==> src/rtl/ssqa_ctrl_pkg.sv <==
// Shared state encoding and zero-means-one configuration constants for the
// annealing controller and its Q ramp.
package ssqa_ctrl_pkg;

    typedef enum logic [2:0] {
        ST_IDLE    = 3'd0,
        ST_LAUNCH  = 3'd1,
        ST_RUN     = 3'd2,
        ST_CAPTURE = 3'd3,
        ST_NEXT    = 3'd4,
        ST_DONE    = 3'd5
    } state_t;

    // A zero in any of these fields is run as this value instead.
    localparam int unsigned TAU_MIN    = 1;
    localparam int unsigned QSTEP_MIN  = 1;
    localparam int unsigned NTRIAL_MIN = 1;

endpackage

==> src/rtl/anneal_ctrl_if.sv <==
// Signal bundle between the annealing controller (slave) and the host /
// spin scheduler side (master).
interface anneal_ctrl_if #(
    parameter int TEM_WIDTH   = 8,
    parameter int TRIAL_WIDTH = 8
);
    logic                          start;
    logic [7:0]                    tau;
    logic signed [TEM_WIDTH-1:0]   Q0;
    logic [TEM_WIDTH-1:0]          Qstep;
    logic signed [TEM_WIDTH-1:0]   Qmax;
    logic [TRIAL_WIDTH-1:0]        n_trials;
    logic                          iter_done;
    logic                          trial_fin;

    logic                          comp_en;
    logic signed [TEM_WIDTH-1:0]   Q;
    logic [7:0]                    count_comp;
    logic [TRIAL_WIDTH-1:0]        trial_idx;
    logic                          snap_req;
    logic                          busy;
    logic                          done;

    modport master (
        output start, tau, Q0, Qstep, Qmax, n_trials, iter_done, trial_fin,
        input  comp_en, Q, count_comp, trial_idx, snap_req, busy, done
    );

    modport slave (
        input  start, tau, Q0, Qstep, Qmax, n_trials, iter_done, trial_fin,
        output comp_en, Q, count_comp, trial_idx, snap_req, busy, done
    );
endinterface

==> src/rtl/q_ramp.sv <==
// Q ramp: counts iterations within a Q step and raises Q by Qstep every tau
// iterations, saturating at Qmax.
module q_ramp
    import ssqa_ctrl_pkg::*;
#(
    parameter int TEM_WIDTH = 8
) (
    input  logic                        clk,
    input  logic                        rst_sys,
    input  logic                        load,
    input  logic                        step,
    input  logic [7:0]                  tau,
    input  logic [TEM_WIDTH-1:0]        Qstep,
    input  logic signed [TEM_WIDTH-1:0] Qmax,
    input  logic signed [TEM_WIDTH-1:0] Q0,
    output logic signed [TEM_WIDTH-1:0] Q,
    output logic [7:0]                  count_comp
);
    // Two guard bits: the largest Q plus the largest unsigned Qstep does not
    // fit in one extra signed bit.
    localparam int SW = TEM_WIDTH + 2;

    logic [7:0]                  tau_last;
    logic [TEM_WIDTH-1:0]        qstep_eff;
    logic signed [SW-1:0]        q_ext;
    logic signed [SW-1:0]        step_ext;
    logic signed [SW-1:0]        qmax_ext;
    logic signed [SW-1:0]        q_sum;
    logic signed [TEM_WIDTH-1:0] q_next;

    // NOTE: combinational logic uses blocking '=' and assigns every output on every path, so no latch is inferred.
    always_comb begin
        tau_last  = ((tau == '0) ? 8'(TAU_MIN) : tau) - 8'd1;
        qstep_eff = (Qstep == '0) ? TEM_WIDTH'(QSTEP_MIN) : Qstep;
        q_ext     = {{2{Q[TEM_WIDTH-1]}}, Q};
        step_ext  = {2'b00, qstep_eff};
        qmax_ext  = {{2{Qmax[TEM_WIDTH-1]}}, Qmax};
        q_sum     = q_ext + step_ext;
        q_next    = (q_sum > qmax_ext) ? Qmax : q_sum[TEM_WIDTH-1:0];
    end

    // NOTE: sequential state uses non-blocking '<=' so every register samples pre-edge values.
    always_ff @(posedge clk or negedge rst_sys) begin
        if (!rst_sys) begin
            Q          <= '0;
            count_comp <= '0;
        end else if (load) begin
            Q          <= Q0;
            count_comp <= '0;
        end else if (step) begin
            if (count_comp == tau_last) begin
                count_comp <= '0;
                Q          <= q_next;
            end else begin
                count_comp <= count_comp + 8'd1;
            end
        end
    end

endmodule

==> src/rtl/anneal_ctrl.sv <==
// Annealing run controller: launches n_trials trials, ramps Q while each runs,
// and requests a spin-state snapshot at the end of every trial.
module anneal_ctrl
    import ssqa_ctrl_pkg::*;
#(
    parameter int TEM_WIDTH   = 8,
    parameter int TRIAL_WIDTH = 8
) (
    input  logic          clk,
    input  logic          rst_sys,
    anneal_ctrl_if.slave  bus
);
    state_t                      state;
    logic [7:0]                  tau_r;
    logic signed [TEM_WIDTH-1:0] q0_r;
    logic [TEM_WIDTH-1:0]        qstep_r;
    logic signed [TEM_WIDTH-1:0] qmax_r;
    logic [TRIAL_WIDTH-1:0]      n_trials_r;
    logic [TRIAL_WIDTH-1:0]      trial_idx;
    logic [TRIAL_WIDTH-1:0]      trial_last;

    logic                        accept;
    logic                        last_trial;
    logic                        load;
    logic                        step;
    logic signed [TEM_WIDTH-1:0] q0_sel;
    logic signed [TEM_WIDTH-1:0] q;
    logic [7:0]                  count_comp;

    assign accept     = (state == ST_IDLE) && bus.start;
    assign trial_last = ((n_trials_r == '0) ? TRIAL_WIDTH'(NTRIAL_MIN) : n_trials_r)
                        - TRIAL_WIDTH'(1);
    assign last_trial = (trial_idx == trial_last);

    // Q is reloaded on every entry to LAUNCH; from IDLE the config is being
    // latched on that same edge, so take Q0 straight from the port.
    assign load   = accept || ((state == ST_NEXT) && !last_trial);
    assign q0_sel = accept ? bus.Q0 : q0_r;
    assign step   = (state == ST_RUN) && bus.iter_done;

    q_ramp #(.TEM_WIDTH(TEM_WIDTH)) u_ramp (
        .clk        (clk),
        .rst_sys    (rst_sys),
        .load       (load),
        .step       (step),
        .tau        (tau_r),
        .Qstep      (qstep_r),
        .Qmax       (qmax_r),
        .Q0         (q0_sel),
        .Q          (q),
        .count_comp (count_comp)
    );

    always_ff @(posedge clk or negedge rst_sys) begin
        if (!rst_sys) begin
            state      <= ST_IDLE;
            tau_r      <= '0;
            q0_r       <= '0;
            qstep_r    <= '0;
            qmax_r     <= '0;
            n_trials_r <= '0;
            trial_idx  <= '0;
        end else begin
            case (state)
                ST_IDLE: begin
                    if (bus.start) begin
                        tau_r      <= bus.tau;
                        q0_r       <= bus.Q0;
                        qstep_r    <= bus.Qstep;
                        qmax_r     <= bus.Qmax;
                        n_trials_r <= bus.n_trials;
                        trial_idx  <= '0;
                        state      <= ST_LAUNCH;
                    end
                end
                ST_LAUNCH:  state <= ST_RUN;
                ST_RUN:     if (bus.trial_fin) state <= ST_CAPTURE;
                ST_CAPTURE: state <= ST_NEXT;
                ST_NEXT: begin
                    if (last_trial) begin
                        state <= ST_DONE;
                    end else begin
                        trial_idx <= trial_idx + TRIAL_WIDTH'(1);
                        state     <= ST_LAUNCH;
                    end
                end
                ST_DONE:    state <= ST_IDLE;
                default:    state <= ST_IDLE;
            endcase
        end
    end

    assign bus.comp_en    = (state == ST_LAUNCH);
    assign bus.snap_req   = (state == ST_CAPTURE);
    assign bus.done       = (state == ST_DONE);
    assign bus.busy       = (state != ST_IDLE);
    assign bus.Q          = q;
    assign bus.count_comp = count_comp;
    assign bus.trial_idx  = trial_idx;

endmodule
==> src/flat_wrapper.sv <==
// flat-port wrapper written by rule: the top's interface ports become plain ports
module anneal_ctrl_flat import ssqa_ctrl_pkg::*;
#(
    parameter int TEM_WIDTH   = 8,
    parameter int TRIAL_WIDTH = 8
)
  (clk, rst_sys, bus_start, bus_tau, bus_Q0, bus_Qstep, bus_Qmax, bus_n_trials, bus_iter_done, bus_trial_fin, bus_comp_en, bus_Q, bus_count_comp, bus_trial_idx, bus_snap_req, bus_busy, bus_done);
  anneal_ctrl_if #(.TEM_WIDTH(TEM_WIDTH), .TRIAL_WIDTH(TRIAL_WIDTH)) bus_i ();
  input  logic clk;
  input  logic rst_sys;
  input wire logic [$bits(bus_i.start)-1:0] bus_start;
  input wire logic [$bits(bus_i.tau)-1:0] bus_tau;
  input wire logic [$bits(bus_i.Q0)-1:0] bus_Q0;
  input wire logic [$bits(bus_i.Qstep)-1:0] bus_Qstep;
  input wire logic [$bits(bus_i.Qmax)-1:0] bus_Qmax;
  input wire logic [$bits(bus_i.n_trials)-1:0] bus_n_trials;
  input wire logic [$bits(bus_i.iter_done)-1:0] bus_iter_done;
  input wire logic [$bits(bus_i.trial_fin)-1:0] bus_trial_fin;
  output wire logic [$bits(bus_i.comp_en)-1:0] bus_comp_en;
  output wire logic [$bits(bus_i.Q)-1:0] bus_Q;
  output wire logic [$bits(bus_i.count_comp)-1:0] bus_count_comp;
  output wire logic [$bits(bus_i.trial_idx)-1:0] bus_trial_idx;
  output wire logic [$bits(bus_i.snap_req)-1:0] bus_snap_req;
  output wire logic [$bits(bus_i.busy)-1:0] bus_busy;
  output wire logic [$bits(bus_i.done)-1:0] bus_done;
  assign bus_i.start = bus_start;
  assign bus_i.tau = bus_tau;
  assign bus_i.Q0 = bus_Q0;
  assign bus_i.Qstep = bus_Qstep;
  assign bus_i.Qmax = bus_Qmax;
  assign bus_i.n_trials = bus_n_trials;
  assign bus_i.iter_done = bus_iter_done;
  assign bus_i.trial_fin = bus_trial_fin;
  assign bus_comp_en = bus_i.comp_en;
  assign bus_Q = bus_i.Q;
  assign bus_count_comp = bus_i.count_comp;
  assign bus_trial_idx = bus_i.trial_idx;
  assign bus_snap_req = bus_i.snap_req;
  assign bus_busy = bus_i.busy;
  assign bus_done = bus_i.done;
  anneal_ctrl #(.TEM_WIDTH(TEM_WIDTH), .TRIAL_WIDTH(TRIAL_WIDTH)) u_core (.clk(clk), .rst_sys(rst_sys), .bus(bus_i));
endmodule
==> config.mk <==
export PLATFORM = asap7
export DESIGN_NAME = anneal_ctrl_flat
export DESIGN_NICKNAME = d
export VERILOG_FILES = /design/src/rtl/ssqa_ctrl_pkg.sv /design/src/rtl/anneal_ctrl_if.sv /design/src/rtl/q_ramp.sv /design/src/rtl/anneal_ctrl.sv /design/src/flat_wrapper.sv
export SDC_FILE = /design/constraint.sdc
export NUM_CORES = 1
export LEC_CHECK = 0
export BUFFER_PORTS_ARGS = -buffer_cell BUFx2_ASAP7_75t_R
export CAP_MARGIN = 15
export CORE_UTILIZATION = 64
export CORNER = BC
export CTS_CLUSTER_DIAMETER = 10
export DETAILED_ROUTE_END_ITERATION = 12
export PLACE_DENSITY = 0.95
export SYNTH_ARGS = -nofsm -noshare
export SYNTH_HDL_FRONTEND = slang
export SYNTH_SLANG_ARGS = --single-unit
==> constraint.sdc <==
# times in ps, capacitances in fF
create_clock -name clk -period 775 [get_ports clk]
set_clock_uncertainty 15 [all_clocks]
set_input_delay 77.5 -clock clk [delete_from_list [all_inputs] [get_ports clk]]
set_output_delay 77.5 -clock clk [all_outputs]
set_load 2 [all_outputs]
==> flow_summary.ini, run 1 <==
[drt]
ant_nets = 0
dr_wl_m3_um = 816
drt_first_pass_iters = 6
drc = 0
wire_per_inst_um = 2.07
drt_iter0_drc = 152
routed-wl-m4_um = 168
vias_per_cell = 7.45
m2_length_um = 486
num_vias = 5484
finalWirelength_mm = 1.52

[sta]
timing.final.crit_share_pct = 57.5
timing.hold.ws_ps = 26.0
slew_viol_final = 0
rsz0062_at_grt = no
setup_viol = 0
fmax_ghz = 2.24
max_slew.worst_pin.slew_ps = 232
fin_tns_setup_ps = 0
hold_viol = 0
fin_crit_ps = 446
max_slew_margin_pct = 27.5

[die]
fp-row-count = 39
core_area_um2 = 111
start_util_pct = 65.0
io_pins = 73
dieHeight_um = 12.6
dieWidth_um = 12.6
dieArea_um2 = 160

[clocking]
clk_pin_slew_worst_paths_ps = 23
worstSkewPairLatency_ps = 47
cts_sinks = 67
cts_buffer_depth = 2
numCtsBuffers = 9
h-tree-depth = 3
cts_resized = 0
root_buffer = BUFx2
cts_tree = built
cts_hold_buf = 0
postCtsSetupRepairBufs = 0

[worst_setup_path]
worstSetupStartpointType = register
worstSetupEndpointType = register
crit_fanout = 10
required_ps = 803
crit_type = register to register
critical_path_arrival_ps = 474

[global_route]
grt_max_degree = 68
gr-total-overflow = 0
grt_pass1_vias = 5187
grt_first_pass_wirelength_mm = 2.46
grt_use_total_pct = 11.7

[flow_run]
drv_cap = 0

[logic_synthesis]
syn_area_um2 = 72.5
syn-mean-instance-area_um2 = 0.137
ys_seq_area_share_pct = 35.0
synth_cell_types = 42
synth_cells = 531
yosysWarnings = 1
synth-seq-cells = 67

[placement]
port_buffers = 72
routabilityCongestion = 0.586
dp_cells = 720
dp_hpwl_mm = 1.16

[power_and_ir_drop]
leakagePower_nw = 43.2
peakVddDrop_v = 0.00679
power_density_mw_per_mm2 = 14300

[cells_and_area]
final_common_cell = BUFx2
drive_gt1_share_pct = 33.6
final_nets = 699
n_antenna_cell = 0
instances_no_fill = 736
layout_common_cells = BUFx2, AO21x1, DFFASRHQNx1, TIEHIx1, INVx1
area_delta_synth_final_pct = 13.5

[hold_path]
holdCritPathClass = input pin to register

[run_status]
status = complete, no violations
path summary, 6_finish.rpt:
| check | from | to | slack (ps) | depth (start not counted) |
|---|---|---|---|---|
| setup / recovery | u_core.qstep_r[4] | u_core.u_ramp.Q[2] | 329 | 14 |
| hold / removal | bus_n_trials[3] | u_core.n_trials_r[3] | 26 | 2 |
| setup reg to reg | u_core.qstep_r[4] | u_core.u_ramp.Q[2] | 329 | 14 |
| hold reg to reg | u_core.bus.trial_idx[0] | u_core.bus.trial_idx[0] | 32 | 1 |
| max in group asynchronous | rst_sys | u_core.u_ramp.count_comp[7] | 638 | 1 |
| min in group asynchronous | rst_sys | u_core.qmax_r[5] | 58 | 1 |
power breakdown:
part	internal (mW)	switching, mW	total [mW]
clock	0.0491	0.0450	0.0941
sequential	0.191	0.0797	0.271
combinational	0.414	0.401	0.815
total	0.654	0.526	1.18
cell usage after synthesis:
master	instances	area, µm²
AND3x2	3	0.306
OR4x1	8	0.816
OAI21x1	11	1.28
BUFx3	3	0.262
BUFx2	20	1.46
OR3x2	1	0.102
OAI22x1	3	0.437
DFFASRHQNx1	67	25.4
AND5x1	2	0.233
AOI22x1	1	0.146
AO21x1	73	6.39
MAJx2	4	0.525
AO32x1	3	0.350
OR2x2	12	1.05
INVx1	51	2.23
XNOR2x2	27	4.33
OA33x2	2	0.292
AO22x1	2	0.262
NOR3x1	4	0.642
BUFx6f	4	0.583
AO31x2	2	0.467
AO211x2	3	0.700
FAx1	1	0.204
OR5x1	3	0.350
TIEHIx1	1	0.0437
AND2x2	21	1.84
OA221x2	1	0.233
NAND2x1	21	1.84
AND3x1	42	3.67
NOR2x1	35	3.06
OA22x2	4	0.583
XNOR2x1	1	0.175
AOI211x1	6	1.05
OR3x1	15	1.31
AND4x1	11	1.12
OA31x2	5	1.09
NAND3x1	6	0.962
OA211x2	14	1.63
OA21x2	15	1.53
XOR2x2	18	2.89
OA222x2	1	0.175
AOI21x1	4	0.467
state kept, by name (all words and copies together), names as in the netlist:
signal	cells
u_core.qstep_r	8
u_core.bus.trial_idx	8
u_core.n_trials_r	8
u_core.state	3
u_core.u_ramp.count_comp	8
u_core.u_ramp.Q	8
u_core.q0_r	8
u_core.qmax_r	8
u_core.tau_r	8
metrics by stage:
step           power [mW]  worst slack [ps]  cell area, µm²  utilization, %
2_1_floorplan        1.01               367            75.4               -
3_3_place_gp         1.05               349            80.6            72.3
3_5_place_dp         1.08               340            80.6            72.3
4_1_cts              1.17               337            82.3            73.8
5_1_grt              1.21               324            82.3            73.8
6_report             1.18               329            82.3            73.8
worst max-delay path, cell delays in order (launching register included):
cell and delay [ps]:
DFFASRHQNx1 67, AND4x1 34, AO21x1 25, AND2x2 21, FAx1 20, MAJx2 28
MAJx2 21, XOR2x2 31, AND4x1 27, OA21x2 18, AO211x2 17, AOI211x1 30
OA21x2 37, OR5x1 35, AND3x2 14
kinds of logic (layout without fill, tap and decap cells):
| kind of cell | Yosys count | count (layout) | synth area share (%) |
|---|---|---|---|
| AND/OR/NAND/NOR | 184 | 184 | 23.9 |
| XOR/XNOR | 46 | 46 | 10.2 |
| buffers and inverters | 78 | 139 | 6.26 |
| flip-flops | 67 | 67 | 35.0 |
| other | 1 | 67 | 0.0603 |
| adder cells (fa/ha/maj) | 5 | 5 | 1.01 |
| AO/OA/AOI/OAI | 150 | 150 | 23.6 |
area by class of cell:
cell class | instances | area, µm²
Multi-Input combinational cell | 385 | 42.5
Fill cell | 529 | 29.2
Sequential cell | 67 | 25.4
Timing Repair Buffer | 72 | 5.25
Tie cell | 67 | 2.93
Tap cell | 78 | 2.27
Inverter | 51 | 2.23
Clock buffer | 16 | 1.69
layer usage:
metal	vias to the layer above	track usage (%)	share of wire, %
M1	2025	-	-
M2	2961	24.8	32
M3	437	25.5	54
M4	61	2.81	11
M5	0	3.90	3.4
M6	0	0	0
M7	-	0	0
Note: power is estimated with default switching activity, not from simulation.
==> run 2: changes to the inputs <==
--- a/config.mk
+++ b/config.mk
@@ -7,11 +7,11 @@
 export LEC_CHECK = 0
 export BUFFER_PORTS_ARGS = -buffer_cell BUFx2_ASAP7_75t_R
 export CAP_MARGIN = 15
-export CORE_UTILIZATION = 64
+export CORE_UTILIZATION = 53
 export CORNER = BC
 export CTS_CLUSTER_DIAMETER = 10
 export DETAILED_ROUTE_END_ITERATION = 12
-export PLACE_DENSITY = 0.95
+export PLACE_DENSITY = 0.88
 export SYNTH_ARGS = -nofsm -noshare
 export SYNTH_HDL_FRONTEND = slang
 export SYNTH_SLANG_ARGS = --single-unit
==> constraint.sdc (replaced) <==
# times in ps, capacitances in fF
create_clock -name clk -period 380 [get_ports clk]
set_clock_uncertainty 15 [all_clocks]
set_input_delay 38 -clock clk [delete_from_list [all_inputs] [get_ports clk]]
set_output_delay 38 -clock clk [all_outputs]
set_load 2 [all_outputs]
==> run 2 against run 1 <==
The run now ends with setup timing unresolved; maximum frequency up 15%; global-route usage down 1.3 points; critical path depth unchanged; hold slack worse by 19 ps; clock-buffer cell count down 5; combinational power up 120%; wire length up 6.0%; register-to-register slack worse by 340 ps; critical endpoint unchanged; largest power group unchanged.
==> flow_summary.ini, run 2 (synthesis gave the netlist of run 1 again) <==
[worst_setup_path]
required_ps = 409
worstSetupStartpointType = register
cp-startpoint = u_core.qstep_r[4]
worstSetupEndpointType = register
rrSetupSlack_ps = -7
rr_endpoint = u_core.u_ramp.Q[2]
worstReg2RegStart = u_core.qstep_r[4]
crit_fanout = 10
endpoint = u_core.u_ramp.Q[2]
crit_type = register to register
reg2reg_depth = 14
critical_path_arrival_ps = 415

[clocking]
root_buffer = BUFx4
numCtsBuffers = 9
worstSkewPairLatency_ps = 48
clk_pin_slew_worst_paths_ps = 18
cts_sinks = 67
h-tree-depth = 3
cts_tree = built
cts_resized = 0
cts_buffer_depth = 2

[sta]
slew_viol_final = 0
fin_tns_setup_ps = -34.4
fmax_ghz = 2.59
timing.final.crit_share_pct = 102
fin_crit_ps = 387
setup_slack_ps = -6.72
max_slew.worst_pin.slew_ps = 243
rsz0062_at_grt = yes
max_slew_margin_pct = 24.2
hold_viol = 0
setup_viol = 7
timing.hold.ws_ps = 6.92

[power_and_ir_drop]
peakVddDrop_v = 0.00824
power_mw = 2.51
leakagePower_nw = 48.0
power_density_mw_per_mm2 = 28000

[flow_run]
drv_cap = 0

[global_route]
grt_first_pass_wirelength_mm = 2.58
grt_use_total_pct = 10.4
grt_max_degree = 68
grt_pass1_vias = 5496
gr-total-overflow = 0

[cells_and_area]
fill_cells = 679
final_area_um2 = 89.5
drive_gt1_share_pct = 41.6
layout_common_cells = BUFx2, AO21x1, DFFASRHQNx1, TIEHIx1, INVx1
instances_no_fill = 833
fin_util_pct = 66.1
regArea_um2 = 25.4
n_antenna_cell = 0
area_delta_synth_final_pct = 23.4
multi_input_area_um2 = 42.6
final_nets = 788
final_common_cell = BUFx2

[die]
dieHeight_um = 13.7
core_area_um2 = 135
dieArea_um2 = 188
start_util_pct = 53.5
io_pins = 73
dieWidth_um = 13.7
fp-row-count = 43

[hold_path]
holdPathStages = 4
holdCritPathClass = input pin to register

[drt]
drt_first_pass_iters = 4
ant_nets = 0
drc = 0
vias_per_cell = 6.96
wire_per_inst_um = 1.94
num_vias = 5795
finalWirelength_mm = 1.62
drt_iter0_drc = 116

[placement]
dp_cells = 746
dp_hpwl_mm = 1.19
placed_area_um2 = 82.5
place_ws_ps = 0.889
routabilityCongestion = 0.568
port_buffers = 72

[run_status]
status = finished with violations
violations = setup timing
## run 2: changes by cell type in the layout (fill, tap and decap cells not counted), sizes merged
| cell | change |
|---|---|
| BUF | +84 |
| INV | +5 |
## run 2: layer usage
layer	track usage (%)	vias up	wire [µm]
M1	-	2203	-
M2	21.3	3126	518
M3	23.0	408	866
M4	2.66	58	173
M5	3.48	0	57
M6	0	0	0
M7	0	-	0
## run 2: repair_timing
action,CTS,global route
setup buffers,1,3
hold buffers,56,11
endpoints found under the hold margin,41,11
pin swaps,1,7
endpoints found under the setup margin,6,7
cloned,0,0
## run 2: area by class of cell
cell class                      instances  area share (%)
Multi-Input combinational cell        385            47.6
Sequential cell                        67            28.4
Timing Repair Buffer                  161            13.5
Tie cell                               67            3.28
Tap cell                               86            2.80
Inverter                               51            2.49
Clock buffer                           11            1.48
Clock inverter                          5           0.473
## run 2: worst min-delay path by stage
stage,start,endpoint,slack [ps]
after floorplan,rst_sys,u_core.bus.trial_idx[0],6
after global placement,u_core.bus.trial_idx[0],u_core.bus.trial_idx[0],31
after detailed placement,u_core.bus.trial_idx[0],u_core.bus.trial_idx[0],32
after CTS,bus_Qstep[7],u_core.qstep_r[7],0.004
after global routing,bus_n_trials[0],u_core.n_trials_r[0],5
final,bus_tau[0],u_core.tau_r[0],7
## run 2: report_power, final
part	leakage, nW	internal (mW)	switching (mW)
registers	7.45	0.390	0.127
clock network	1.38	0.0942	0.107
logic	39.1	0.923	0.867
## run 2: critical path, stage by stage (launching register included)
cell and delay (ps):
DFFASRHQNx1 45, AND4x1 29, AO21x2 19, AND2x4 15, FAx1 18, MAJx2 30, MAJx2 21, XOR2x2 29
AND4x1 26, OA21x2 17, AO211x2 16, AOI211x1 17, OA21x2 32, OR5x1 35, AND3x2 14
